File: src/rtl/stereo_stream_source_if.sv
// Valid/ready pixel-pair handshake between an upstream stereo source and
// the stream transmitter.
interface stereo_stream_source_if;
  logic       src_valid;
  logic [7:0] src_left;
  logic [7:0] src_right;
  logic       src_ready;

  modport master (output src_valid, output src_left, output src_right, input src_ready);
  modport slave  (input src_valid, input src_left, input src_right, output src_ready);
endinterface

File: src/rtl/stereo_stream_source.sv
// Stereo video transmitter: raster timing generator that pulls left/right
// pixel pairs from a valid/ready source and emits registered de/sync/pixels.
module stereo_stream_source #(
  parameter int H_ACTIVE  = 1280,
  parameter int H_FP      = 110,
  parameter int H_SYNC    = 40,
  parameter int H_BP      = 220,
  parameter int V_ACTIVE  = 720,
  parameter int V_FP      = 5,
  parameter int V_SYNC    = 5,
  parameter int V_BP      = 20,
  parameter int ROW_WIDTH = 10,
  parameter int COL_WIDTH = 11
) (
  input  logic                   clk,
  input  logic                   rst,
  input  logic                   en_i,
  stereo_stream_source_if.slave  src,
  output logic                   de_o,
  output logic                   h_sync_o,
  output logic                   v_sync_o,
  output logic [7:0]             pixel_left_o,
  output logic [7:0]             pixel_right_o,
  output logic [ROW_WIDTH-1:0]   row_o,
  output logic [COL_WIDTH-1:0]   col_o,
  output logic                   frame_start_o,
  output logic                   underflow_o
);

  localparam logic [COL_WIDTH-1:0] H_LAST   = COL_WIDTH'(H_ACTIVE + H_FP + H_SYNC + H_BP - 1);
  localparam logic [ROW_WIDTH-1:0] V_LAST   = ROW_WIDTH'(V_ACTIVE + V_FP + V_SYNC + V_BP - 1);
  localparam logic [COL_WIDTH-1:0] H_ACT    = COL_WIDTH'(H_ACTIVE);
  localparam logic [COL_WIDTH-1:0] HS_BEGIN = COL_WIDTH'(H_ACTIVE + H_FP);
  localparam logic [COL_WIDTH-1:0] HS_END   = COL_WIDTH'(H_ACTIVE + H_FP + H_SYNC);
  localparam logic [ROW_WIDTH-1:0] V_ACT    = ROW_WIDTH'(V_ACTIVE);
  localparam logic [ROW_WIDTH-1:0] VS_BEGIN = ROW_WIDTH'(V_ACTIVE + V_FP);
  localparam logic [ROW_WIDTH-1:0] VS_END   = ROW_WIDTH'(V_ACTIVE + V_FP + V_SYNC);

  typedef enum logic {S_IDLE = 1'b0, S_RUN = 1'b1} state_t;

  state_t                 state_q, state_d;
  logic [COL_WIDTH-1:0]   h_cnt_q, h_cnt_d;
  logic [ROW_WIDTH-1:0]   v_cnt_q, v_cnt_d;
  logic                   active_s, hs_s, vs_s;

  logic                   de_q, hs_q, vs_q, fs_q, uf_q;
  logic [7:0]             pl_q, pr_q;
  logic [ROW_WIDTH-1:0]   row_q;
  logic [COL_WIDTH-1:0]   col_q;

  always_comb begin
    state_d  = state_q;
    h_cnt_d  = h_cnt_q;
    v_cnt_d  = v_cnt_q;
    active_s = 1'b0;
    hs_s     = 1'b0;
    vs_s     = 1'b0;
    case (state_q)
      S_IDLE: begin
        h_cnt_d = '0;
        v_cnt_d = '0;
        if (en_i) state_d = S_RUN;
        else      state_d = S_IDLE;
      end
      S_RUN: begin
        active_s = (h_cnt_q < H_ACT) && (v_cnt_q < V_ACT);
        hs_s     = (h_cnt_q >= HS_BEGIN) && (h_cnt_q < HS_END);
        vs_s     = (v_cnt_q >= VS_BEGIN) && (v_cnt_q < VS_END);
        if (h_cnt_q == H_LAST) begin
          h_cnt_d = '0;
          // en is only honoured at the frame boundary so frames are never truncated
          if (v_cnt_q == V_LAST) begin
            v_cnt_d = '0;
            if (en_i) state_d = S_RUN;
            else      state_d = S_IDLE;
          end else begin
            v_cnt_d = v_cnt_q + ROW_WIDTH'(1);
          end
        end else begin
          h_cnt_d = h_cnt_q + COL_WIDTH'(1);
        end
      end
      default: begin
        state_d = S_IDLE;
        h_cnt_d = '0;
        v_cnt_d = '0;
      end
    endcase
  end

  assign src.src_ready = active_s;

  always_ff @(posedge clk or posedge rst) begin
    if (rst) begin
      state_q <= S_IDLE;
      h_cnt_q <= '0;
      v_cnt_q <= '0;
    end else begin
      state_q <= state_d;
      h_cnt_q <= h_cnt_d;
      v_cnt_q <= v_cnt_d;
    end
  end

  // Timing never stalls: a missing pair yields zero pixels and a sticky underflow
  always_ff @(posedge clk or posedge rst) begin
    if (rst) begin
      de_q  <= 1'b0;
      hs_q  <= 1'b0;
      vs_q  <= 1'b0;
      fs_q  <= 1'b0;
      uf_q  <= 1'b0;
      pl_q  <= 8'd0;
      pr_q  <= 8'd0;
      row_q <= '0;
      col_q <= '0;
    end else begin
      de_q  <= active_s;
      hs_q  <= hs_s;
      vs_q  <= vs_s;
      fs_q  <= active_s && (h_cnt_q == '0) && (v_cnt_q == '0);
      uf_q  <= uf_q | (active_s & ~src.src_valid);
      pl_q  <= (active_s && src.src_valid) ? src.src_left  : 8'd0;
      pr_q  <= (active_s && src.src_valid) ? src.src_right : 8'd0;
      row_q <= (state_q == S_RUN) ? v_cnt_q : '0;
      col_q <= (state_q == S_RUN) ? h_cnt_q : '0;
    end
  end

  assign de_o          = de_q;
  assign h_sync_o      = hs_q;
  assign v_sync_o      = vs_q;
  assign frame_start_o = fs_q;
  assign underflow_o   = uf_q;
  assign pixel_left_o  = pl_q;
  assign pixel_right_o = pr_q;
  assign row_o         = row_q;
  assign col_o         = col_q;

endmodule

File: src/flat_wrapper.sv
// flat-port wrapper written by rule: the top's interface ports become plain ports
module stereo_stream_source_flat 
#(
  parameter int H_ACTIVE  = 1280,
  parameter int H_FP      = 110,
  parameter int H_SYNC    = 40,
  parameter int H_BP      = 220,
  parameter int V_ACTIVE  = 720,
  parameter int V_FP      = 5,
  parameter int V_SYNC    = 5,
  parameter int V_BP      = 20,
  parameter int ROW_WIDTH = 10,
  parameter int COL_WIDTH = 11
)
  (clk, rst, en_i, de_o, h_sync_o, v_sync_o, pixel_left_o, pixel_right_o, row_o, col_o, frame_start_o, underflow_o, src_src_valid, src_src_left, src_src_right, src_src_ready);
  stereo_stream_source_if src_i ();
  input  logic clk;
  input  logic rst;
  input  logic en_i;
  output logic de_o;
  output logic h_sync_o;
  output logic v_sync_o;
  output logic [7:0] pixel_left_o;
  output logic [7:0] pixel_right_o;
  output logic [ROW_WIDTH-1:0] row_o;
  output logic [COL_WIDTH-1:0] col_o;
  output logic frame_start_o;
  output logic underflow_o;
  input wire logic [$bits(src_i.src_valid)-1:0] src_src_valid;
  input wire logic [$bits(src_i.src_left)-1:0] src_src_left;
  input wire logic [$bits(src_i.src_right)-1:0] src_src_right;
  output wire logic [$bits(src_i.src_ready)-1:0] src_src_ready;
  assign src_i.src_valid = src_src_valid;
  assign src_i.src_left = src_src_left;
  assign src_i.src_right = src_src_right;
  assign src_src_ready = src_i.src_ready;
  stereo_stream_source #(.H_ACTIVE(H_ACTIVE), .H_FP(H_FP), .H_SYNC(H_SYNC), .H_BP(H_BP), .V_ACTIVE(V_ACTIVE), .V_FP(V_FP), .V_SYNC(V_SYNC), .V_BP(V_BP), .ROW_WIDTH(ROW_WIDTH), .COL_WIDTH(COL_WIDTH)) u_core (.clk(clk), .rst(rst), .en_i(en_i), .src(src_i), .de_o(de_o), .h_sync_o(h_sync_o), .v_sync_o(v_sync_o), .pixel_left_o(pixel_left_o), .pixel_right_o(pixel_right_o), .row_o(row_o), .col_o(col_o), .frame_start_o(frame_start_o), .underflow_o(underflow_o));
endmodule
File: config.mk
export PLATFORM = asap7
export DESIGN_NAME = stereo_stream_source_flat
export DESIGN_NICKNAME = d
export VERILOG_FILES = /design/src/rtl/stereo_stream_source_if.sv /design/src/rtl/stereo_stream_source.sv /design/src/flat_wrapper.sv
export SDC_FILE = /design/constraint.sdc
export NUM_CORES = 1
export LEC_CHECK = 0
export ABC_AREA = 1
export BUFFER_PORTS_ARGS = -buffer_cell BUFx2_ASAP7_75t_R
export CORE_MARGIN = 1
export CORE_UTILIZATION = 40
export CORNER = WC
export CTS_BUF_LIST = BUFx8_ASAP7_75t_R BUFx16f_ASAP7_75t_R
export DETAILED_ROUTE_END_ITERATION = 8
export PLACE_DENSITY = 0.63
export SLEW_MARGIN = 15
export SYNTH_ARGS = -nofsm -noshare
export SYNTH_HDL_FRONTEND = slang
export SYNTH_SLANG_ARGS = --single-unit
File: constraint.sdc
# times in ps, capacitances in fF
create_clock -name clk -period 1089 [get_ports clk]
set_input_delay 108.9 -clock clk [delete_from_list [all_inputs] [get_ports clk]]
set_output_delay 108.9 -clock clk [all_outputs]
set_load 1 [all_outputs]
After elaboration in Yosys (flattened, before gate mapping) --
Index checks and enable logic that the tools add are counted.
Word-level totals: register bits 64, input port bits 20, output and inout port bits 43, word-level logic and storage cells 51
Operators by class: add/sub/neg operators 2, $lt $le $gt $ge 6, equality and inequality tests 3, muxes and demuxes 16, bitwise logic cells 4, reduce and logical (&&, ||, !) cells 8
Operator list (count):
- 10-bit two-way mux | 3
- 11-bit < comparator, second input constant | 2
- 11-bit two-way mux | 2
- 11-bit one-hot mux with 2 select lines | 1
- 10-bit < comparator, second input constant | 2
- 10-bit one-hot mux with 2 select lines | 1
- 8-bit two-way mux | 2
- 11-bit by 1-bit adder with 11-bit output, second input constant | 1
- 11-bit == test, second input constant | 1
- 11-bit greater-or-equal comparator, second input constant | 1
- 11-bit logical NOT | 1
- 10-bit by 1-bit adder with 10-bit output, second input constant | 1
- 10-bit == test, second input constant | 1
- 10-bit greater-or-equal comparator, second input constant | 1
- 10-bit logical NOT | 1
- 1-bit logical AND | 6
- 1-bit two-way mux | 6
- 2-bit != test, second input constant | 1
- 1-bit inverter | 2
- 1-bit one-hot mux with 2 select lines | 1
- 1-bit AND | 1
- 1-bit OR | 1

Logic depth before layout (Yosys ltp) --
Gate-level depths: netlist of run 1.
depth after elaboration 5, mapped depth 8, depth with buffers taken out 7

Worst setup path before layout of run 1 --
OpenSTA, ideal clock, no wires.
kind register -> output, start point register u_core.v_cnt_q[7], end point output src_src_ready, arrival 313.2 ps, slack 666.9 ps, cell stages (with the launch flop) 7, buffers on the path 1, cell sequence DFFASRHQNx1 INVx1 AND4x2 NAND2x1 NAND2x2 INVx4 BUFx6f
On the way: longest elaborated chain between the ends 3
Ends and longest elaborated chain:
- start, declared | line stereo_stream_source.sv:43 | logic [ROW_WIDTH-1:0] v_cnt_q, v_cnt_d;
- start signal, assigned | line stereo_stream_source.sv:101 | v_cnt_q <= v_cnt_d;
- 10-bit < comparator | line stereo_stream_source.sv:66 | active_s = (h_cnt_q < H_ACT) && (v_cnt_q < V_ACT);
- 1-bit logical AND | line stereo_stream_source.sv:66
- 1-bit two-way mux | line stereo_stream_source.sv:58 | case (state_q)
- end, declared | line flat_wrapper.sv:32 | output wire logic [$bits(src_i.src_ready)-1:0] src_src_ready;
No other way between the ends.

Worst setup path after layout of run 1 --
start point register u_core.state_q, end point output src_src_ready
On the way: longest elaborated chain between the ends 1
Ends and longest elaborated chain:
- start, declared | line stereo_stream_source.sv:41 | state_t state_q, state_d;
- start signal, assigned | line stereo_stream_source.sv:99 | state_q <= state_d;
- 1-bit two-way mux | line stereo_stream_source.sv:58
No other way between the ends.

==> reports/qor.txt, run 1 <==
Fin. Hold Viols -> 0
Critical path type -> flip-flop to output port
M2 Use GR -> 15.3%
Syn_area_per_cell -> 0.146 um2
Post_cts resized -> 0
Port Buffers -> 62
Avg Vias per Cell -> 5.55
Number of synthesized register bits -> 64
Net Sw Frac -> 33.0%
Final Wtd Congestion -> 0.534
Drt total wl -> 799 um
H-tree depth -> 3
Count of final setup violators -> 0
Largest net degree at the start of global routing -> 35
Setup TNS -> 0 ps
Switching pwr -> 0.0439 mW
Max-slew headroom -> 35.8%
Pint -> 0.0885 mW
Skew final -> 4.23 ps
Critical Path RT -> 980 ps
Comb pwr share -> 23.2%
M4 Routed Length -> 75 um
Via count of the first global-routing pass -> 2790
Register area -> 24.3 um2
Hold slack final -> 57.7 ps
Final worst path period share -> 52.6%
Starting density of the core -> 40.6%
Diode count -> 0
DP HPWL -> 592 um
Fillers -> 600
Total track usage -> 6.37%
Post-synthesis compound-gate area fraction -> 7.11%
Total power -> 0.133 mW
Hold_buf cts -> 0
CTS tree -> built
DR iter-0 viols -> 26
Worst Hold Class -> input pin to flip-flop
Unique masters post-synth -> 30
Worst-Margin Slew -> 206 ps
Layout cell share with drive strength beyond 1 -> 24.7%
CP Max Fanout -> 19
Root buf cell -> BUFx8
Worst setup EP type -> output port
GR Util M4 -> 2.18%
Final std cells w/o fill -> 519
Max Cap Violations -> 0
Reg power frac -> 41.9%
M3 Wirelength -> 359 um
Die Y -> 12.7 um
Share of the synthesized area in the top cell type -> 53.3%
CTS clk-pin slew, worst paths -> 22 ps
Die area -> 160 um2
Count leader, synth -> INVx1
Post-synthesis adder-cell area fraction -> 0%
Mapped Area -> 45.5 um2
Fin nets -> 456
M3 usage -> 11.4%
Row count -> 39
Layout Area Growth over Synthesis -> 22.9%
WL/cell -> 1.54 um
Drt pass-1 iters -> 4
Final min period -> 573 ps
Largest family of logic cells by synthesized area -> simple AND/OR/NAND/NOR gates
Clk pwr share -> 34.9%
Core Box Area -> 112 um2
Status -> finished, final reports clean
Leakage power -> 545 nW
Final Max Tran Viols -> 0
Worst skew pair latency -> 74 ps
Area leader, netlist -> DFFASRHQNx1
Multi-input logic area -> 16.5 um2
Simple-gate area share of the yosys netlist -> 26.6%
Via count -> 2883
F_max -> 1750 MHz
Post-CTS setup buffer count -> 0
Pwr dens -> 2380 nW/um2
Sequential cell area fraction in the yosys report -> 53.3%
ANT nets after route -> 0
First-pass GRT wire length -> 1330 um
Ys async rst share -> 100%
Most area-consuming cells after synthesis -> DFFASRHQNx1 53%, NOR2x1 7.7%, INVx1 6.5%
Busiest grt layer -> M2
Xor/xnor share of the synthesized area -> 2.47%
Placed insts -> 503
Unrepaired setup endpoints after global routing -> no
Remaining Overflow, GRT -> 0
Clock buffer depth -> 2
Max IR drop VDD -> 1010 uV
IO Count -> 63
Ys Warns -> 1
Clock buffer count from CTS -> 9
Drt drc -> 0
Placement Setup Slack -> 592 ps
Die width -> 12.7 um
Final WS setup -> 516 ps
Worst path arrival time -> 464 ps
Mapped Cells -> 312
M2 wire length -> 338 um
Crit path launch type -> flip-flop
Clock sinks -> 64
Post-synth top cells -> 68 x INVx1, 64 x DFFASRHQNx1, 40 x NOR2x1
Top_reg_cell synth -> DFFASRHQNx1
[registers in the layout, summed over array words and instances, names as in the netlist]
register              count
u_core.col_o             11
u_core.de_o               1
u_core.frame_start_o      1
u_core.h_cnt_q           11
u_core.h_sync_o           1
u_core.pixel_left_o       8
u_core.pixel_right_o      8
u_core.row_o             10
u_core.state_q            1
u_core.underflow_o        1
u_core.v_cnt_q           10
u_core.v_sync_o           1
[power by group through the flow]
| stage | Combinational (mW) | Clock [mW] | Sequential, mW |
|---|---|---|---|
| floorplan | 0.0270 | 0 | 0.0531 |
| global placement | 0.0309 | 0 | 0.0564 |
| detailed placement | 0.0309 | 0 | 0.0565 |
| CTS | 0.0310 | 0.0473 | 0.0556 |
| global route | 0.0327 | 0.0494 | 0.0562 |
| finish | 0.0309 | 0.0464 | 0.0557 |
[path summary, 6_finish.rpt]
path,from,end,slack (ps),depth (start not counted)
worst min register to register,u_core.underflow_o,u_core.underflow_o,82,1
worst max register to register,u_core.state_q,u_core.h_cnt_q[9],592,4
max in group asynchronous,rst,u_core.v_cnt_q[6],835,3
worst min-delay path,src_src_left[2],u_core.pixel_left_o[2],58,2
min in group asynchronous,rst,u_core.pixel_right_o[1],69,2
worst max-delay path,u_core.state_q,src_src_ready,516,6
[stage by stage]
step	utilization, %	instance area [um2]
after floorplan	-	48.3
after global placement	48.0	53.8
after detailed placement	48.0	53.8
after CTS	49.9	55.9
after global routing	49.9	55.9
final	49.9	55.9
[metal layers]
metal	part of all wire (%)	vias up
M7	0	-
M6	0	0
M5	3.1	0
M4	9.4	26
M3	45	147
M2	42	1591
M1	-	1119
[final cells by class]
type	count	area share, %
Clock inverter	6	0.756
Sequential cell	64	43.4
Tap cell	78	4.07
Timing Repair Buffer	64	8.34
Multi-Input combinational cell	161	29.4
Clock buffer	10	3.13
Tie cell	64	5.00
Inverter	72	5.92
[placed cells by master, fill, tap and decap left out]
| cell type | n |
|---|---|
| INVx1 | 68 |
| BUFx2 | 64 |
| DFFASRHQNx1 | 64 |
| TIEHIx1 | 64 |
| NOR2x1 | 40 |
| AND3x1 | 29 |
| NAND2x1 | 25 |
| OAI21x1 | 12 |
| BUFx8 | 10 |
| AO21x1 | 8 |
| AOI21x1 | 7 |
| XOR2x2 | 7 |
| AND2x2 | 7 |
| NAND3x1 | 6 |
| NAND2x2 | 5 |
| INVx3 | 4 |
| INVx2 | 3 |
| AND4x1 | 3 |
| OR3x1 | 2 |
| INVx4 | 2 |
| OA21x2 | 2 |
| NOR3x1 | 2 |
| NOR3x2 | 1 |
| NOR2x2 | 1 |
| AND4x2 | 1 |
| OR4x1 | 1 |
| AND5x1 | 1 |
| OA211x2 | 1 |
| INVx6 | 1 |
[worst max-delay path, stage by stage (launching register included)]
cell and delay [ps]:
DFFASRHQNx1 165, INVx4 47, OA21x2 45, OA21x2 37, NAND2x2 20, INVx4 33
BUFx2 40
[cell families (layout without fill, tap and decap cells)]
group                     count (synthesis)  count (layout)
and+or+nand+nor                         124             124
buffers and inverters                    86             152
AOI/OAI and AO/OA                        30              30
DFF                                      64              64
xor gates and xnor gates                  7               7
other                                     1              64
Power figures use the tool's default switching activity.
==> run 2: changes to the inputs <==
==> constraint.sdc (replaced) <==
# times in ps, capacitances in fF
create_clock -name clk -period 555 [get_ports clk]
set_input_delay 55.5 -clock clk [delete_from_list [all_inputs] [get_ports clk]]
set_output_delay 55.5 -clock clk [all_outputs]
set_load 1 [all_outputs]
==> reports/qor.txt, run 2 (synthesized netlist as in run 1, its figures left out) <==
Status -> finished, final reports clean
Die Y -> 12.7 um (unchanged)
Max Cap Violations -> 0 (unchanged)
Worst Hold Class -> input pin to flip-flop
Final Wtd Congestion -> 0.528 (-1.2%)
Final Max Tran Viols -> 0 (unchanged)
Largest net degree at the start of global routing -> 55 (+57%)
Clock sinks -> 64 (unchanged)
Placed Area -> 54.0 um2 (+0.41%)
Pwr dens -> 4580 nW/um2 (+93%)
DR iter-0 viols -> 75 (+190%)
IO Count -> 63 (unchanged)
Remaining Overflow, GRT -> 0 (unchanged)
Crit path launch type -> flip-flop
Via count of the first global-routing pass -> 2851 (+2.2%)
ANT nets after route -> 0 (unchanged)
Total track usage -> 6.44% (+0.067 points)
Critical path type -> flip-flop to output port
Worst path arrival time -> 437 ps (-27 ps)
Count of final setup violators -> 0 (unchanged)
Row count -> 39 (unchanged)
Post_cts resized -> 0 (unchanged)
Drt drc -> 0 (unchanged)
Crit-path cells -> INVx1, AND4x2, NAND2x1, NAND2x2, INVx4, BUFx2
M4 Routed Length -> 76 um (+1.3%)
Layout cell share with drive strength beyond 1 -> 25.1% (+0.34 points)
Fin. Hold Viols -> 0 (unchanged)
Hold_buf cts -> 0 (unchanged)
Root buf cell -> BUFx8
M3 Wirelength -> 366 um (+1.9%)
Via count -> 2884 (+0.035%)
Port Buffers -> 62 (unchanged)
Final worst path period share -> 88.8%
Fillers -> 603 (+0.50%)
Leakage power -> 547 nW (+0.39%)
Max IR drop VDD -> 2080 uV (+110%)
Crit-path slowest cell -> DFFASRHQNx1
Buf/Inv on CP -> 3 (unchanged)
F_max -> 2030 MHz
Diode count -> 0 (unchanged)
Final min period -> 493 ps
Clock buffer depth -> 2 (unchanged)
Fin nets -> 459 (+0.66%)
Most common cell after layout, fill and taps aside -> INVx1
Die area -> 160 um2 (unchanged)
Post-CTS setup buffer count -> 0 (unchanged)
H-tree depth -> 3 (unchanged)
Critical Path RT -> 500 ps (-481 ps)
CTS tree -> built
Worst skew pair latency -> 74 ps (about the same)
Starting density of the core -> 40.6% (unchanged)
Commonest cells after routing, fill and taps aside -> 68 x INVx1, 67 x BUFx2, 64 x DFFASRHQNx1, 64 x TIEHIx1, 40 x NOR2x1
CP Max Fanout -> 19 (unchanged)
Die width -> 12.7 um (unchanged)
Drt total wl -> 794 um (-0.63%)
Max-slew headroom -> 22.8% (-13 points)
WL/cell -> 1.52 um (-1.0%)
Post-route cell area -> 56.0 um2 (+0.16%)
CP max stage delay -> 125 ps (-39 ps)
CTS clk-pin slew, worst paths -> 21 ps (about the same)
Worst-Margin Slew -> 247 ps (+41.4 ps)
Drt pass-1 iters -> 4 (unchanged)
Worst path top cell family by delay -> flip-flops
Skew final -> 3.78 ps (-0.442 ps)
Clock buffer count from CTS -> 9 (unchanged)
DP HPWL -> 590 um (-0.39%)
M2 wire length -> 328 um (-3.0%)
Unrepaired setup endpoints after global routing -> no
Avg Vias per Cell -> 5.54 (-0.35%)
Worst setup EP type -> output port
First-pass GRT wire length -> 1340 um (+0.90%)
Setup TNS -> 0 ps (unchanged)
Layout Area Growth over Synthesis -> 23.1%
Core Box Area -> 112 um2 (unchanged)
==> run 2: final timing paths <==
check,startpoint,cells past startpoint,to,slack [ps]
worst max-delay path,u_core.v_cnt_q[6],6,src_src_ready,62
worst min-delay path,src_src_right[5],2,u_core.pixel_right_o[5],5
worst max register to register,u_core.h_cnt_q[3],7,u_core.h_cnt_q[10],83
worst min register to register,u_core.underflow_o,1,u_core.underflow_o,82
max in group asynchronous,rst,3,u_core.frame_start_o,360
min in group asynchronous,rst,2,u_core.pixel_right_o[1],42
==> run 2: layer usage <==
metal | track usage (%) | vias up | part of all wire [%]
M7 | 0 | - | 0
M6 | 0 | 0 | 0
M5 | 2.79 | 0 | 2.9
M4 | 2.04 | 28 | 9.6
M3 | 11.9 | 158 | 46
M2 | 15.2 | 1574 | 41
M1 | - | 1124 | -
==> run 2: area by class of cell <==
class                      instances  area [um2]  share of cell area, %
sequential                        64        24.3                   43.3
multi-input combinational        161        16.5                   29.4
timing repair buffer              67        4.88                   8.72
inverter                          72        3.31                   5.91
tie                               64        2.80                   5.00
tap                               78        2.27                   4.06
clock buffer                      10        1.75                   3.12
clock inverter                     5       0.292                  0.520
==> run 2: power by group <==
group	switching, mW	internal, mW
combinational	0.0338	0.0296
clock	0.0374	0.0495
sequential	0.0116	0.0941
==> run 2: per-stage QoR <==
step | util (%) | setup WS, ps | hold slack, ps | power (mW) | cells
global route | 50.0 | 41.0 | 0.947 | 0.268 | 521
finish | 50.0 | 62.1 | 4.76 | 0.256 | 521
global placement | 48.2 | 92.8 | 81.4 | 0.171 | 506
detailed placement | 48.2 | 83.1 | 82.9 | 0.172 | 506
floorplan | - | 159 | 57.2 | 0.157 | 375
CTS | 50.0 | 60.7 | 2.83 | 0.259 | 521
==> run 3: changes to the inputs <==
--- a/config.mk
+++ b/config.mk
@@ -7,12 +7,14 @@
 export LEC_CHECK = 0
 export ABC_AREA = 1
 export BUFFER_PORTS_ARGS = -buffer_cell BUFx2_ASAP7_75t_R
+export CORE_ASPECT_RATIO = 1.25
 export CORE_MARGIN = 1
 export CORE_UTILIZATION = 40
 export CORNER = WC
 export CTS_BUF_LIST = BUFx8_ASAP7_75t_R BUFx16f_ASAP7_75t_R
 export DETAILED_ROUTE_END_ITERATION = 8
 export PLACE_DENSITY = 0.63
+export RECOVER_POWER = 25
 export SLEW_MARGIN = 15
 export SYNTH_ARGS = -nofsm -noshare
 export SYNTH_HDL_FRONTEND = slang
==> reports/qor.txt, run 3 (synthesized netlist as in run 1, its figures left out) <==
Status -> finished, final reports clean
Die area -> 161 um2 (+0.17%)
F_max -> 2040 MHz (+0.48%)
Max Cap Violations -> 0 (unchanged)
R2R depth -> 7 (unchanged)
DR iter-0 viols -> 66 (-12%)
Post_cts resized -> 0 (unchanged)
Post-layout util -> 51.3% (+1.3 points)
Clock buffer depth -> 2 (unchanged)
CTS tree -> built
ANT nets after route -> 0 (unchanged)
Hold_buf cts -> 0 (unchanged)
Max-slew headroom -> 3.37% (-19 points)
Worst Hold Class -> input pin to flip-flop
Worst-Margin Slew -> 309 ps (+62.2 ps)
DP HPWL -> 598 um (+1.3%)
CP max stage delay -> 108 ps (-17 ps)
R2R Path Start -> u_core.h_cnt_q[3]
Placement Setup Slack -> 83.5 ps (+0.468 ps)
Diode count -> 0 (unchanged)
Drt total wl -> 789 um (-0.63%)
WL/cell -> 1.49 um (-2.1%)
IO Count -> 63 (unchanged)
Fillers -> 591 (-2.0%)
CP Max Fanout -> 19 (unchanged)
Crit-path slowest cell -> DFFASRHQNx1
H-tree depth -> 3 (unchanged)
Core Box Area -> 110 um2 (-1.5%)
Leakage power -> 556 nW (+1.6%)
Starting density of the core -> 41.3% (+0.62 points)
Switching pwr -> 0.0822 mW (-0.71%)
Skew final -> 3.61 ps (-0.173 ps)
Hold Crit Start -> src_src_left[7]
Row count -> 43 (+10%)
First-pass GRT wire length -> 1330 um (-0.97%)
Final Max Tran Viols -> 0 (unchanged)
CTS clk-pin slew, worst paths -> 21 ps (about the same)
Final min period -> 491 ps (-2.33 ps)
Critical Path RT -> 500 ps (about the same)
Largest net degree at the start of global routing -> 56 (+1.8%)
Pint -> 0.186 mW (+7.6%)
Count of final setup violators -> 0 (unchanged)
Worst skew pair latency -> 74 ps (about the same)
Remaining Overflow, GRT -> 0 (unchanged)
Total track usage -> 6.44% (about the same)
Clk pwr share -> 37.1% (+3.2 points)
Comb pwr share -> 23.4% (-1.5 points)
Setup TNS -> 0 ps (unchanged)
Crit path from -> u_core.v_cnt_q[7]
Crit path launch type -> flip-flop
Drt drc -> 0 (unchanged)
Hold depth -> 2 (unchanged)
Drt pass-1 iters -> 3 (-1)
Fin nets -> 459 (unchanged)
Die width -> 11.5 um (-8.9%)
Clock sinks -> 64 (unchanged)
Final WS setup -> 64.4 ps (+2.33 ps)
Pwr dens -> 4750 nW/um2 (+3.8%)
Unrepaired setup endpoints after global routing -> no
Most common cell after layout, fill and taps aside -> INVx1
Placed insts -> 512 (+1.2%)
Commonest cells after routing, fill and taps aside -> 68 x INVx1, 66 x BUFx2, 64 x DFFASRHQNx1, 64 x TIEHIx1, 40 x NOR2x1
Post-CTS setup buffer count -> 0 (unchanged)
Final Wtd Congestion -> 0.515 (-2.5%)
Layout cell share with drive strength beyond 1 -> 25.1% (unchanged)
Clock buffer count from CTS -> 9 (unchanged)
Critical path type -> flip-flop to output port
Reg power frac -> 39.6% (-1.6 points)
Max IR drop VDD -> 1530 uV (-26%)
Port Buffers -> 62 (unchanged)
Layout Area Growth over Synthesis -> 24.5%
Final worst path period share -> 88.4% (-0.42 points)
Worst setup EP type -> output port
Via count of the first global-routing pass -> 2769 (-2.9%)
Worst path arrival time -> 435 ps (-2 ps)
Final std cells w/o fill -> 529 (+1.5%)
Avg Vias per Cell -> 5.37 (-3.0%)
Root buf cell -> BUFx8
Crit-path cells -> INVx1, AND4x2, NAND2x1, NAND2x2, INVx4, BUFx2
Die Y -> 13.9 um (+9.9%)
Net Sw Frac -> 30.5% (-1.7 points)
Fin. Hold Viols -> 0 (unchanged)
Via count -> 2841 (-1.5%)
## run 3: final cells by class
cell class	count	area [um2]	share of cell area, %
Clock buffer	13	2.27	4.01
Timing Repair Buffer	67	4.93	8.70
Inverter	72	3.28	5.79
Clock inverter	2	0.146	0.257
Sequential cell	64	24.3	42.8
Multi-Input combinational cell	161	16.5	29.1
Tie cell	64	2.80	4.94
Tap cell	86	2.51	4.43
## run 3: worst paths after layout
| path | to | slack (ps) |
|---|---|---|
| setup / recovery | src_src_ready | 64 |
| hold / removal | u_core.pixel_left_o[7] | 5 |
| setup reg to reg | u_core.h_cnt_q[10] | 83 |
| hold reg to reg | u_core.underflow_o | 81 |
| max in group asynchronous | u_core.h_cnt_q[2] | 302 |
| min in group asynchronous | u_core.pixel_right_o[4] | 65 |
## run 3: stage by stage
step / cell area, um2 / hold WS, ps / power, mW
after floorplan: 48.3 / 57.2 / 0.157
after global placement: 54.1 / 82.9 / 0.171
after detailed placement: 54.1 / 82.1 / 0.171
after CTS: 56.5 / 2.95 / 0.271
after global routing: 56.7 / 0.646 / 0.280
final: 56.7 / 4.83 / 0.269
## run 3: routing by layer
layer	track usage [%]	wire length (um)	up-vias
M7	0	0	-
M6	0	0	0
M5	3.02	30	0
M4	1.78	63	37
M3	13.0	397	135
M2	13.8	298	1545
M1	-	-	1124
## run 3: worst max-delay path, delay by kind of cell (launching register included)
kind / cells / cell delay (ps)
and+or+nand+nor: 3 / 128
buffers and inverters: 3 / 122
DFF: 1 / 108
## run 3: power by group through the flow
stage	Clock, mW	Sequential, mW	Combinational, mW
floorplan	0	0.104	0.0528
global placement	0	0.108	0.0629
detailed placement	0	0.108	0.0629
CTS	0.101	0.107	0.0632
global route	0.106	0.107	0.0668
finish	0.0998	0.106	0.0629
